`src/rtl/mul_div_unit.sv`:
```
// -----------------------------------------------------------------------------
// mul_div_unit
//   Iterative unsigned multiply/divide unit that sits beside the EX-stage ALU.
//   MULTU uses shift-add and DIVU uses restoring division. Each one runs for
//   WIDTH cycles. The results are held in the HI/LO registers, which the EX
//   result mux reads for MFHI/MFLO. MTHI/MTLO write HI/LO directly in one edge.
//
// Ports
//   clk          in   rising-edge clock
//   rst_n        in   asynchronous active-low reset
//   start        in   request; sampled only while idle
//   op           in   00 MULTU, 01 DIVU, 10 MTHI, 11 MTLO
//   DataA        in   multiplicand / dividend / MTHI-MTLO source (rs)
//   DataB        in   multiplier / divisor (rt)
//   busy         out  high while an iteration sequence is running
//   done         out  one-cycle pulse when Hi/Lo hold a new MULTU/DIVU result
//   div_by_zero  out  valid with done; the finished DIVU had a zero divisor
//   Hi, Lo       out  HI / LO registers
// -----------------------------------------------------------------------------
module mul_div_unit #(
  parameter int WIDTH = 32
) (
  input  logic             clk,
  input  logic             rst_n,
  input  logic             start,
  input  logic [1:0]       op,
  input  logic [WIDTH-1:0] DataA,
  input  logic [WIDTH-1:0] DataB,
  output logic             busy,
  output logic             done,
  output logic             div_by_zero,
  output logic [WIDTH-1:0] Hi,
  output logic [WIDTH-1:0] Lo
);

  localparam int CW = (WIDTH > 1) ? $clog2(WIDTH) : 1;

  typedef enum logic [1:0] {IDLE, MUL, DIV} state_t;

  state_t             state, state_next;
  logic [CW-1:0]      cnt;
  logic [WIDTH-1:0]   opnd;      // multiplicand (MUL) or divisor (DIV)
  logic [2*WIDTH-1:0] acc;       // MUL: {partial, multiplier}; DIV: {rem, quot}
  logic [2*WIDTH-1:0] acc_next;
  logic [WIDTH:0]     mul_sum;
  logic [WIDTH:0]     shifted;   // {remainder, next dividend bit}
  logic [WIDTH-1:0]   diff;
  logic               ge;
  logic               last;

  assign last = (cnt == CW'(WIDTH - 1));

  // One iteration step for each algorithm.
  // NOTE: every signal written in always_comb gets a default first, so no
  // path leaves it unassigned and no latch is inferred.
  always_comb begin
    mul_sum  = {1'b0, acc[2*WIDTH-1:WIDTH]} + (acc[0] ? {1'b0, opnd} : '0);
    shifted  = acc[2*WIDTH-1:WIDTH-1];
    ge       = (shifted >= {1'b0, opnd});
    // When ge is set, the difference fits in WIDTH bits, so the modulo
    // subtract gives the exact value.
    diff     = shifted[WIDTH-1:0] - opnd;
    acc_next = acc;
    case (state)
      // The multiplier LSB decides the add. The carry is shifted in at the top.
      MUL: acc_next = {mul_sum, acc[WIDTH-1:1]};
      // The quotient bit shifts in at the bottom. The divisor is subtracted
      // only when it fits.
      DIV: acc_next = ge ? {diff, acc[WIDTH-2:0], 1'b1}
                         : {shifted[WIDTH-1:0], acc[WIDTH-2:0], 1'b0};
      default: acc_next = acc;
    endcase
  end

  always_comb begin
    state_next = state;
    case (state)
      IDLE: begin
        if (start && op == 2'b00) state_next = MUL;
        if (start && op == 2'b01) state_next = DIV;
      end
      MUL, DIV: if (last) state_next = IDLE;
      default:  state_next = IDLE;
    endcase
  end

  // NOTE: sequential state uses non-blocking assignments, so all registers
  // update together at the edge, whatever order they are written in.
  always_ff @(posedge clk or negedge rst_n) begin
    if (!rst_n) state <= IDLE;
    else        state <= state_next;
  end

  always_ff @(posedge clk or negedge rst_n) begin
    if (!rst_n) begin
      // NOTE: the datapath registers are reset as well. An abort then leaves
      // no stale partial result behind, and the state after reset is fully
      // defined.
      cnt         <= '0;
      opnd        <= '0;
      acc         <= '0;
      busy        <= 1'b0;
      done        <= 1'b0;
      div_by_zero <= 1'b0;
      Hi          <= '0;
      Lo          <= '0;
    end else begin
      done        <= 1'b0;
      div_by_zero <= 1'b0;
      case (state)
        IDLE: begin
          if (start) begin
            case (op)
              2'b00: begin
                acc  <= {{WIDTH{1'b0}}, DataB};
                opnd <= DataA;
                cnt  <= '0;
                busy <= 1'b1;
              end
              2'b01: begin
                acc  <= {{WIDTH{1'b0}}, DataA};
                opnd <= DataB;
                cnt  <= '0;
                busy <= 1'b1;
              end
              2'b10:   Hi <= DataA;
              default: Lo <= DataA;
            endcase
          end
        end
        default: begin
          acc <= acc_next;
          cnt <= cnt + 1'b1;
          if (last) begin
            busy        <= 1'b0;
            done        <= 1'b1;
            Hi          <= acc_next[2*WIDTH-1:WIDTH];
            Lo          <= acc_next[WIDTH-1:0];
            div_by_zero <= (state == DIV) && (opnd == '0);
          end
        end
      endcase
    end
  end

endmodule
```
`config.mk`:
```
export PLATFORM = ihp-sg13g2
export DESIGN_NAME = mul_div_unit
export DESIGN_NICKNAME = d
export VERILOG_FILES = /design/src/rtl/mul_div_unit.sv
export SDC_FILE = /design/constraint.sdc
export NUM_CORES = 1
export LEC_CHECK = 0
export ABC_AREA = 1
export BUFFER_PORTS_ARGS = -buffer_cell sg13g2_buf_2
export CAP_MARGIN = 20
export CORE_MARGIN = 30
export CORE_UTILIZATION = 40
export CTS_CLUSTER_DIAMETER = 100
export DETAILED_ROUTE_END_ITERATION = 6
export HOLD_SLACK_MARGIN = 0.12
export MAX_ROUTING_LAYER = Metal4
export SLEW_MARGIN = 20
export SYNTH_ARGS = -nofsm -noshare
export SYNTH_HDL_FRONTEND = slang
export SYNTH_SLANG_ARGS = --single-unit
```
`constraint.sdc`:
```
create_clock -name clk -period 7.5 [get_ports clk]
set_clock_uncertainty 0.15 [all_clocks]
set_input_delay 0.75 -clock clk [delete_from_list [all_inputs] [get_ports clk]]
set_output_delay 0.75 -clock clk [all_outputs]
set_load 0.02 [all_outputs]
```
==> impl_metrics.env, run 1 <==
export IMPL_ys_flop_type="dfrbpq_1"
export IMPL_ys_warn_count=1
export IMPL_grt_pass1_vias=12498
export IMPL_cts_resized=0
export IMPL_detail_route_antenna_nets=0
export IMPL_diodes=0
export IMPL_antenna_found_initial=0
export IMPL_syn_area_mm2=0.02199
export IMPL_setup_viol=0
export IMPL_routedWlPerCell_um=29.96
export IMPL_yosys_cell_count_top_type="nand2_1"
export IMPL_max_stage_delay_ns=0.22
export IMPL_ys_seq_area_share_pct=37.88
export IMPL_synth_compound_area_share_pct=22.97
export IMPL_finalCriticalPeriod_ns=3.762
export IMPL_insertion_delay_ns=0.38
export IMPL_rsz0062_at_grt="false"
export IMPL_die_w_um=294.5
export IMPL_synth_comb_area_leader="simple AND/OR/NAND/NOR gates"
export IMPL_violations="max-fanout violations"
export IMPL_port_buffers=135
export IMPL_max_slew_margin_rel_pct=84.71
export IMPL_synth_cell_types=31
export IMPL_place_area_mm2=0.02318
export IMPL_tns_ns=0
export IMPL_maxSlewViolCount=0
export IMPL_leakage_nw=1952
export IMPL_drt_first_iter_violations=729
export IMPL_root_buffer="buf_8"
export IMPL_critPathRequiredTime_ns=7.60
export IMPL_synthMuxAreaShare_pct=2.393
export IMPL_cp_end_kind="flop"
export IMPL_syn_avg_cell_area_um2=12.92
export IMPL_wl_mm=58.27
export IMPL_utilization_pct=45.81
export IMPL_tapCellCount=0
export IMPL_ys_top_cells_by_area="dfrbpq_1, nand2_1, a21oi_1, a22oi_1, o21ai_1"
export IMPL_synth_top_area_share_pct=37.88
export IMPL_syn_to_final_growth_pct=12.51
export IMPL_htreeDepth=5
export IMPL_routed_via_density=6.452
export IMPL_vias=12549
export IMPL_synthXorXnorAreaFrac_pct=2.245
export IMPL_outcome="complete, but fails checks"
export IMPL_crit_type="flop to flop"
export IMPL_grt_pass1_wl_mm=86.90
export IMPL_finalNetCount=2006
export IMPL_tightest_slew_ns=0.3833
export IMPL_design_area_mm2=0.02474
export IMPL_fmax_mhz=265.8
export IMPL_ys_seq_elements=170
export IMPL_drt_first_pass_iters=5
export IMPL_crit_slowest_cell="dfrbpq_1"
export IMPL_ios=136
export IMPL_hold_viol_final=0
export IMPL_synthSimpleGateAreaFrac_pct=23.87
export IMPL_p_per_area_mw_per_mm2=227.9
export IMPL_clockBufferDepth=3
export IMPL_vdd_ir_drop_max_uv=5436
export IMPL_cts_buffers=49
export IMPL_postCtsSetupRepairBufs=0
export IMPL_timing_critical_path_from_type="flop"
export IMPL_core_area_mm2=0.05401
export IMPL_clkTransAtPathRegs_ns=0.03
export IMPL_grt_use_total_pct=12.02
export IMPL_drv_fanout=1
export IMPL_die_h_um=294.5
export IMPL_postSynthCellCount=1702
export IMPL_drive_gt1_share_pct=13.78
export IMPL_cp_arrival_ns=3.86
export IMPL_start_util_pct=40.72
export IMPL_grt_overflow_total=0
export IMPL_drc=0
export IMPL_place_congestion=0.6525
export IMPL_cts_sinks=170
export IMPL_synth_common_cells="nand2_1, a21oi_1, inv_1"
export IMPL_grt_max_degree=17
export IMPL_postCtsHoldBufs=0
export IMPL_crit_top_cell="nand2_2"
export IMPL_hp_class="flop to flop"
export IMPL_die_area_mm2=0.08672
export IMPL_post_synth_top_area_cell="dfrbpq_1"
export IMPL_hpwlAfterDp_mm=47.75
export IMPL_cts_tree="built"
export IMPL_synth_nets=1771
export IMPL_crit_fanout=8
export IMPL_period_share_pct=50.17
export IMPL_max_cap_viol_count=0
export IMPL_rows=61
==> cell families (layout without fill, tap and decap cells) <==
family,after synthesis,in the layout
AO/OA/AOI/OAI,510,510
buffers and inverters,312,555
multiplexers,29,29
flip-flops,170,170
AND/OR/NAND/NOR,647,647
XOR/XNOR,34,34
==> layout by cell type (no fill, tap or decap), types with 37 or more instances in the layout <==
master and n:
nand2_1 287, a22oi_1 153, a21oi_1 209, buf_1 154
inv_1 189, o21ai_1 109, nand2_2 48, dfrbpq_1 170
nand3_1 71, buf_2 135, nor3_1 37, nor2_1 120
==> per-layer routing <==
metal   part of all wire (%)  global-route usage [%]  routed length [um]
Metal2                    48                   20.24               27780
Metal3                    47                   14.77               27160
Metal4                   5.7                  0.3476                3327
Metal5                     0                       -                   0
==> area by class of cell <==
type	instances	area, um2
clock inverters	10	54.43
fillers	3357	29270
inverters	207	1188
repair buffers	289	2342
multi-input cells	1220	11330
flip-flops and latches	170	8328
clock buffers	49	1504
==> path summary, 6_finish.rpt <==
kind | startpoint | endpoint | slack, ns | cells after the start
max in group asynchronous | rst_n | Hi[1] | 5.72 | 5
worst min register to register | busy | busy | 0.15 | 2
worst max register to register | acc[31] | Hi[11] | 3.74 | 40
worst max-delay path | acc[31] | Hi[11] | 3.74 | 40
min in group asynchronous | rst_n | acc[35] | 0.66 | 2
worst min-delay path | busy | busy | 0.15 | 2
==> metrics by stage <==
stage	instances	hold slack, ns	setup slack, ns	total power, mW
6_report	1945	0.1463	3.738	5.639
5_1_grt	1945	0.1623	3.375	6.018
4_1_cts	1945	0.1486	3.798	5.622
3_5_place_dp	1886	0.1366	3.789	4.656
3_3_place_gp	1886	0.1350	3.885	4.616
2_1_floorplan	1702	0.1286	4.597	3.985
==> registers in the layout, summed over array words and instances, names as in the netlist <==
| register | cells |
|---|---|
| Hi | 32 |
| busy | 1 |
| div_by_zero | 1 |
| opnd | 32 |
| acc | 64 |
| state | 2 |
| done | 1 |
| Lo | 32 |
| cnt | 5 |
==> power by group <==
part | switching [mW] | total [mW] | internal [mW]
Clock | 0.315 | 0.954 | 0.637
Combinational | 1.68 | 2.64 | 0.951
Sequential | 0.238 | 2.05 | 1.81
==> worst max-delay path: cells and delay by family (launching register included) <==
| kind | cells | cell delay, ns |
|---|---|---|
| buf+inv | 4 | 0.62 |
| flops | 1 | 0.22 |
| compound gates | 4 | 0.34 |
| simple gates | 32 | 2.31 |
No activity file was read; power rests on OpenSTA's default activity.
==> run 2, diff against run 1 <==
==> constraint.sdc (replaced) <==
create_clock -name clk -period 3.67 [get_ports clk]
set_clock_uncertainty 0.15 [all_clocks]
set_input_delay 0.367 -clock clk [delete_from_list [all_inputs] [get_ports clk]]
set_output_delay 0.367 -clock clk [all_outputs]
set_load 0.02 [all_outputs]
==> impl_metrics.env, run 2 (synthesis results as in run 1) <==
export IMPL_tightest_slew_ns=0.3565
export IMPL_routed_via_density=6.397
export IMPL_regMostFlops="acc"
export IMPL_grt_overflow_total=0
export IMPL_violations="max-fanout violations"
export IMPL_hpwlAfterDp_mm=48.17
export IMPL_die_area_mm2=0.08672
export IMPL_core_area_mm2=0.05401
export IMPL_drv_fanout=1
export IMPL_crit_buf_inv=21
export IMPL_drive_gt1_share_pct=14.47
export IMPL_final_common_cell="nand2_1"
export IMPL_multiInputGateArea_mm2=0.01136
export IMPL_antenna_found_initial=0
export IMPL_clockBufferDepth=3
export IMPL_root_buffer="buf_8"
export IMPL_vdd_ir_drop_max_uv=14260
export IMPL_port_buffers=135
export IMPL_hp_class="flop to flop"
export IMPL_finalCriticalPeriod_ns=3.512
export IMPL_place_congestion=0.6458
export IMPL_cts_sinks=170
export IMPL_tapCellCount=0
export IMPL_ios=136
export IMPL_p_per_area_mw_per_mm2=448.2
export IMPL_grt_max_degree=17
export IMPL_drt_first_pass_iters=4
export IMPL_grt_use_total_pct=12.46
export IMPL_cts_tree="built"
export IMPL_design_area_mm2=0.02667
export IMPL_insertion_delay_ns=0.38
export IMPL_crit_slowest_cell="dfrbpq_2"
export IMPL_place_area_mm2=0.02325
export IMPL_crit_top_cell="buf_1"
export IMPL_cp_arrival_ns=3.61
export IMPL_maxSlewViolCount=0
export IMPL_critPathRequiredTime_ns=3.77
export IMPL_routedWlPerCell_um=29.25
export IMPL_cts_buffers=49
export IMPL_start_util_pct=40.72
export IMPL_detail_route_antenna_nets=0
export IMPL_most_common_layout_cells="nand2_1, a21oi_1, buf_1"
export IMPL_max_slew_margin_rel_pct=85.78
export IMPL_leakage_nw=1872
export IMPL_period_share_pct=95.68
export IMPL_n_fill_cell=3226
export IMPL_crit_family="buffers and inverters"
export IMPL_finalNetCount=2141
export IMPL_crit_fanout=4
export IMPL_drt_first_iter_violations=844
export IMPL_tns_ns=0
export IMPL_wl_metal2_mm=29.36
export IMPL_outcome="complete, but fails checks"
export IMPL_setup_viol=0
export IMPL_max_cap_viol_count=0
export IMPL_wl_mm=60.85
export IMPL_hold_viol_final=0
export IMPL_htreeDepth=5
export IMPL_die_h_um=294.5
export IMPL_max_stage_delay_ns=0.21
export IMPL_dr_wl_metal3_mm=27.82
export IMPL_clkTransAtPathRegs_ns=0.03
export IMPL_fmax_mhz=284.8
export IMPL_syn_to_final_growth_pct=21.28
export IMPL_cp_end_kind="flop"
export IMPL_largest_register_ffs=64
export IMPL_seq_area_mm2=0.008341
export IMPL_drc=0
export IMPL_die_w_um=294.5
export IMPL_diodes=0
export IMPL_wl_metal4_mm=3.661
export IMPL_rows=61
export IMPL_grt_pass1_wl_mm=90.63
export IMPL_crit_type="flop to flop"
export IMPL_vias=13305
export IMPL_timing_critical_path_from_type="flop"
export IMPL_grt_pass1_vias=13083
==> run 2: cell count changes in the layout (fill, tap and decap cells not counted), moves of 5 or more <==
cell / change
nand2_2: +5
buf_1: +31
dfrbpq_2: +7
buf_2: +8
dfrbpq_1: -7
nand2_1: -5
inv_1: -6
dlygate4sd3_1: +93
inv_2: +6
==> run 2: final cells by class <==
cell class,instances,share of cell area [%]
inverters,207,4.497
repair buffers,424,15.79
clock inverters,10,0.2041
multi-input cells,1220,42.60
clock buffers,49,5.639
flip-flops and latches,170,31.27
==> run 2: per-stage QoR <==
step | power, mW | worst slack (ns) | instances | utilization [%] | hold slack, ns
2_1_floorplan | 8.144 | 0.7673 | 1702 | - | 0.1286
3_3_place_gp | 9.475 | 0.2961 | 1893 | 43.05 | 0.1345
3_5_place_dp | 9.548 | 0.2235 | 1893 | 43.05 | 0.1376
4_1_cts | 11.76 | 0.2162 | 2045 | 48.75 | 0.1344
5_1_grt | 12.75 | -0.06547 | 2080 | 49.38 | 0.1318
6_report | 11.95 | 0.1584 | 2080 | 49.38 | 0.1443
==> run 2: report_power, final <==
group,switching (mW),internal (mW)
clock,0.644,1.30
sequential,0.501,3.71
combinational,3.54,2.26
total,4.68,7.27
==> run 2: worst register-to-register path, delay by kind of cell (launching register included) <==
kind	cells	stage delay, ns
buffers and inverters	21	1.43
and+or+nand+nor	18	1.32
DFF	1	0.21
AOI/OAI and AO/OA	2	0.17
xor gates and xnor gates	1	0.12
==> run 2: repair_timing <==
item                                    4_1_cts  5_1_grt
hold endpoints to repair                     71        0
endpoints found under the setup margin        0       64
hold buffers                                 93        0
resized for setup                             0       30
setup buffers                                 0       35
==> run 2: worst paths after layout <==
check	slack [ns]	to	from	cells past startpoint
setup / recovery	0.16	Hi[15]	opnd[2]	42
hold / removal	0.14	Hi[28]	Hi[28]	2
setup reg to reg	0.16	Hi[15]	opnd[2]	42
hold reg to reg	0.14	Hi[28]	Hi[28]	2
max in group asynchronous	1.81	Hi[27]	rst_n	6
min in group asynchronous	0.50	opnd[14]	rst_n	2
==> run 2: per-layer routing <==
| layer | global-route usage, % | vias to the layer above | share of wire, % |
|---|---|---|---|
| Metal5 | - | - | 0 |
| Metal4 | 0.4271 | 0 | 6.0 |
| Metal3 | 15.02 | 546 | 46 |
| Metal2 | 21.27 | 6162 | 48 |
| Metal1 | - | 6597 | - |
==> run 3, diff against run 2 <==
--- a/config.mk
+++ b/config.mk
@@ -18,3 +18,4 @@
 export SYNTH_ARGS = -nofsm -noshare
 export SYNTH_HDL_FRONTEND = slang
 export SYNTH_SLANG_ARGS = --single-unit
+export TNS_END_PERCENT = 5
==> constraint.sdc (replaced) <==
create_clock -name clk -period 4.3 [get_ports clk]
set_clock_uncertainty 0.15 [all_clocks]
set_input_delay 0.43 -clock clk [delete_from_list [all_inputs] [get_ports clk]]
set_output_delay 0.43 -clock clk [all_outputs]
set_load 0.02 [all_outputs]
==> impl_metrics.env, run 3 (synthesis results as in run 1) <==
export IMPL_outcome="complete, but fails checks"
export IMPL_violations="max-fanout violations"
export IMPL_setup_viol=0
export IMPL_grt_use_total_pct=12.29
export IMPL_largest_register_ffs=64
export IMPL_routed_via_density=6.460
export IMPL_final_common_cell="nand2_1"
export IMPL_max_stage_delay_ns=0.26
export IMPL_holdCritStartpoint="DataB[21]"
export IMPL_tapCellCount=0
export IMPL_insertion_delay_ns=0.38
export IMPL_die_h_um=294.5
export IMPL_hp_class="primary input to flop"
export IMPL_power_switching_mw=3.934
export IMPL_port_buffers=135
export IMPL_cts_buffers=49
export IMPL_hold_depth=3
export IMPL_design_area_mm2=0.02543
export IMPL_regMostFlops="acc"
export IMPL_grt_pass1_vias=13019
export IMPL_vdd_ir_drop_max_uv=17990
export IMPL_start_util_pct=40.72
export IMPL_sw_frac_of_total_pct=39.60
export IMPL_tns_ns=0
export IMPL_crit_fanout=8
export IMPL_instances_no_fill=1988
export IMPL_drt_first_iter_violations=805
export IMPL_multiInputGateArea_mm2=0.01133
export IMPL_drt_first_pass_iters=5
export IMPL_finalCriticalPeriod_ns=3.711
export IMPL_detail_route_antenna_nets=0
export IMPL_routedWlPerCell_um=29.84
export IMPL_reg2regPathDepth=37
export IMPL_hold_viol_final=0
export IMPL_htreeDepth=5
export IMPL_leakage_nw=1917
export IMPL_die_w_um=294.5
export IMPL_most_common_layout_cells="nand2_1, a21oi_1, inv_1"
export IMPL_p_int_mw=6.000
export IMPL_max_slew_margin_rel_pct=86.79
export IMPL_clkTransAtPathRegs_ns=0.03
export IMPL_timing_critical_path_from_type="flop"
export IMPL_hpwlAfterDp_mm=47.69
export IMPL_max_cap_viol_count=0
export IMPL_period_share_pct=86.30
export IMPL_reg2reg_to="Hi[31]"
export IMPL_crit_slowest_cell="dfrbpq_1"
export IMPL_root_buffer="buf_8"
export IMPL_tightest_slew_ns=0.3313
export IMPL_regToRegStartpoint="acc[0]"
export IMPL_maxSlewViolCount=0
export IMPL_finalNetCount=2049
export IMPL_fmax_mhz=269.5
export IMPL_crit_top_cell="nand2_2"
export IMPL_utilization_pct=47.08
export IMPL_r2r_slack_ns=0.59
export IMPL_critPathRequiredTime_ns=4.41
export IMPL_grt_overflow_total=0
export IMPL_crit_type="flop to flop"
export IMPL_cp_end_kind="flop"
export IMPL_seq_area_mm2=0.008328
export IMPL_rsz0062_at_grt="false"
export IMPL_drc=0
export IMPL_die_area_mm2=0.08672
export IMPL_dr_wl_metal3_mm=27.71
export IMPL_cp_arrival_ns=3.82
export IMPL_place_congestion=0.6460
export IMPL_vias=12842
export IMPL_p_clk_share_pct=16.8
export IMPL_p_per_area_mw_per_mm2=390.7
export IMPL_cts_tree="built"
export IMPL_core_area_mm2=0.05401
export IMPL_rows=61
export IMPL_wl_metal2_mm=28.64
export IMPL_clockBufferDepth=3
export IMPL_drv_fanout=1
export IMPL_cts_resized=0
export IMPL_wl_metal4_mm=2.987
export IMPL_hold_end="opnd[21]"
export IMPL_ios=136
export IMPL_antenna_found_initial=0
export IMPL_place_area_mm2=0.02320
export IMPL_drive_gt1_share_pct=13.58
export IMPL_dp_cells=1888
export IMPL_cts_sinks=170
export IMPL_share_seq_of_total_power_pct=36.0
export IMPL_wl_mm=59.33
export IMPL_diodes=0
export IMPL_grt_pass1_wl_mm=89.45
export IMPL_n_fill_cell=3339
export IMPL_syn_to_final_growth_pct=15.63
export IMPL_grt_max_degree=17
export IMPL_power_frac_comb_pct=47.2
==> run 3: worst max path at each step <==
stage / end / cells past startpoint / start
after global routing: Hi[10] / 39 / acc[31]
after detailed placement: Hi[31] / 37 / acc[0]
after CTS: Hi[31] / 37 / acc[0]
after global placement: Hi[31] / 37 / acc[0]
final: Hi[31] / 37 / acc[0]
after floorplan: Hi[31] / 39 / opnd[0]
==> run 3: stage by stage <==
| step | setup slack, ns | power (mW) | hold slack, ns |
|---|---|---|---|
| 2_1_floorplan | 1.397 | 6.950 | 0.1286 |
| 6_report | 0.5889 | 9.937 | 0.1410 |
| 3_3_place_gp | 0.7290 | 8.060 | 0.1356 |
| 4_1_cts | 0.6242 | 9.904 | 0.1208 |
| 5_1_grt | 0.2329 | 10.60 | 0.1238 |
| 3_5_place_dp | 0.6358 | 8.138 | 0.1374 |
==> run 3: area by class of cell <==
class                   instances  share of cell area (%)
clock inverters                10                  0.2140
multi-input cells            1220                   44.53
clock buffers                  49                   5.915
repair buffers                332                   11.91
inverters                     207                   4.673
flip-flops and latches        170                   32.75
==> run 3: power groups by stage <==
stage               Clock (mW)  Sequential (mW)  Combinational [mW]
floorplan                    0             3.58                3.37
global placement             0             3.57                4.49
detailed placement           0             3.58                4.56
CTS                       1.67             3.57                4.66
global route              1.75             3.64                5.22
finish                    1.67             3.58                4.69
==> run 3: worst max-delay path, delay by kind of cell (launching register included) <==
kind	cells	cell delay (ns)
AND/OR/NAND/NOR	33	2.58
AO/OA/AOI/OAI	3	0.36
flip-flops	1	0.26
buffers and inverters	1	0.25
==> run 3: repair_timing <==
item | in CTS | in global routing
hold buffers | 41 | 0
setup buffers | 0 | 0
endpoints found under the hold margin | 31 | 0
==> run 3: routing by layer <==
layer / vias to the layer above / global-route usage (%) / share of wire, %
Metal3: 484 / 15.09 / 47
Metal5: - / - / 0
Metal4: 0 / 0.1937 / 5.0
Metal1: 6417 / - / -
Metal2: 5941 / 20.87 / 48
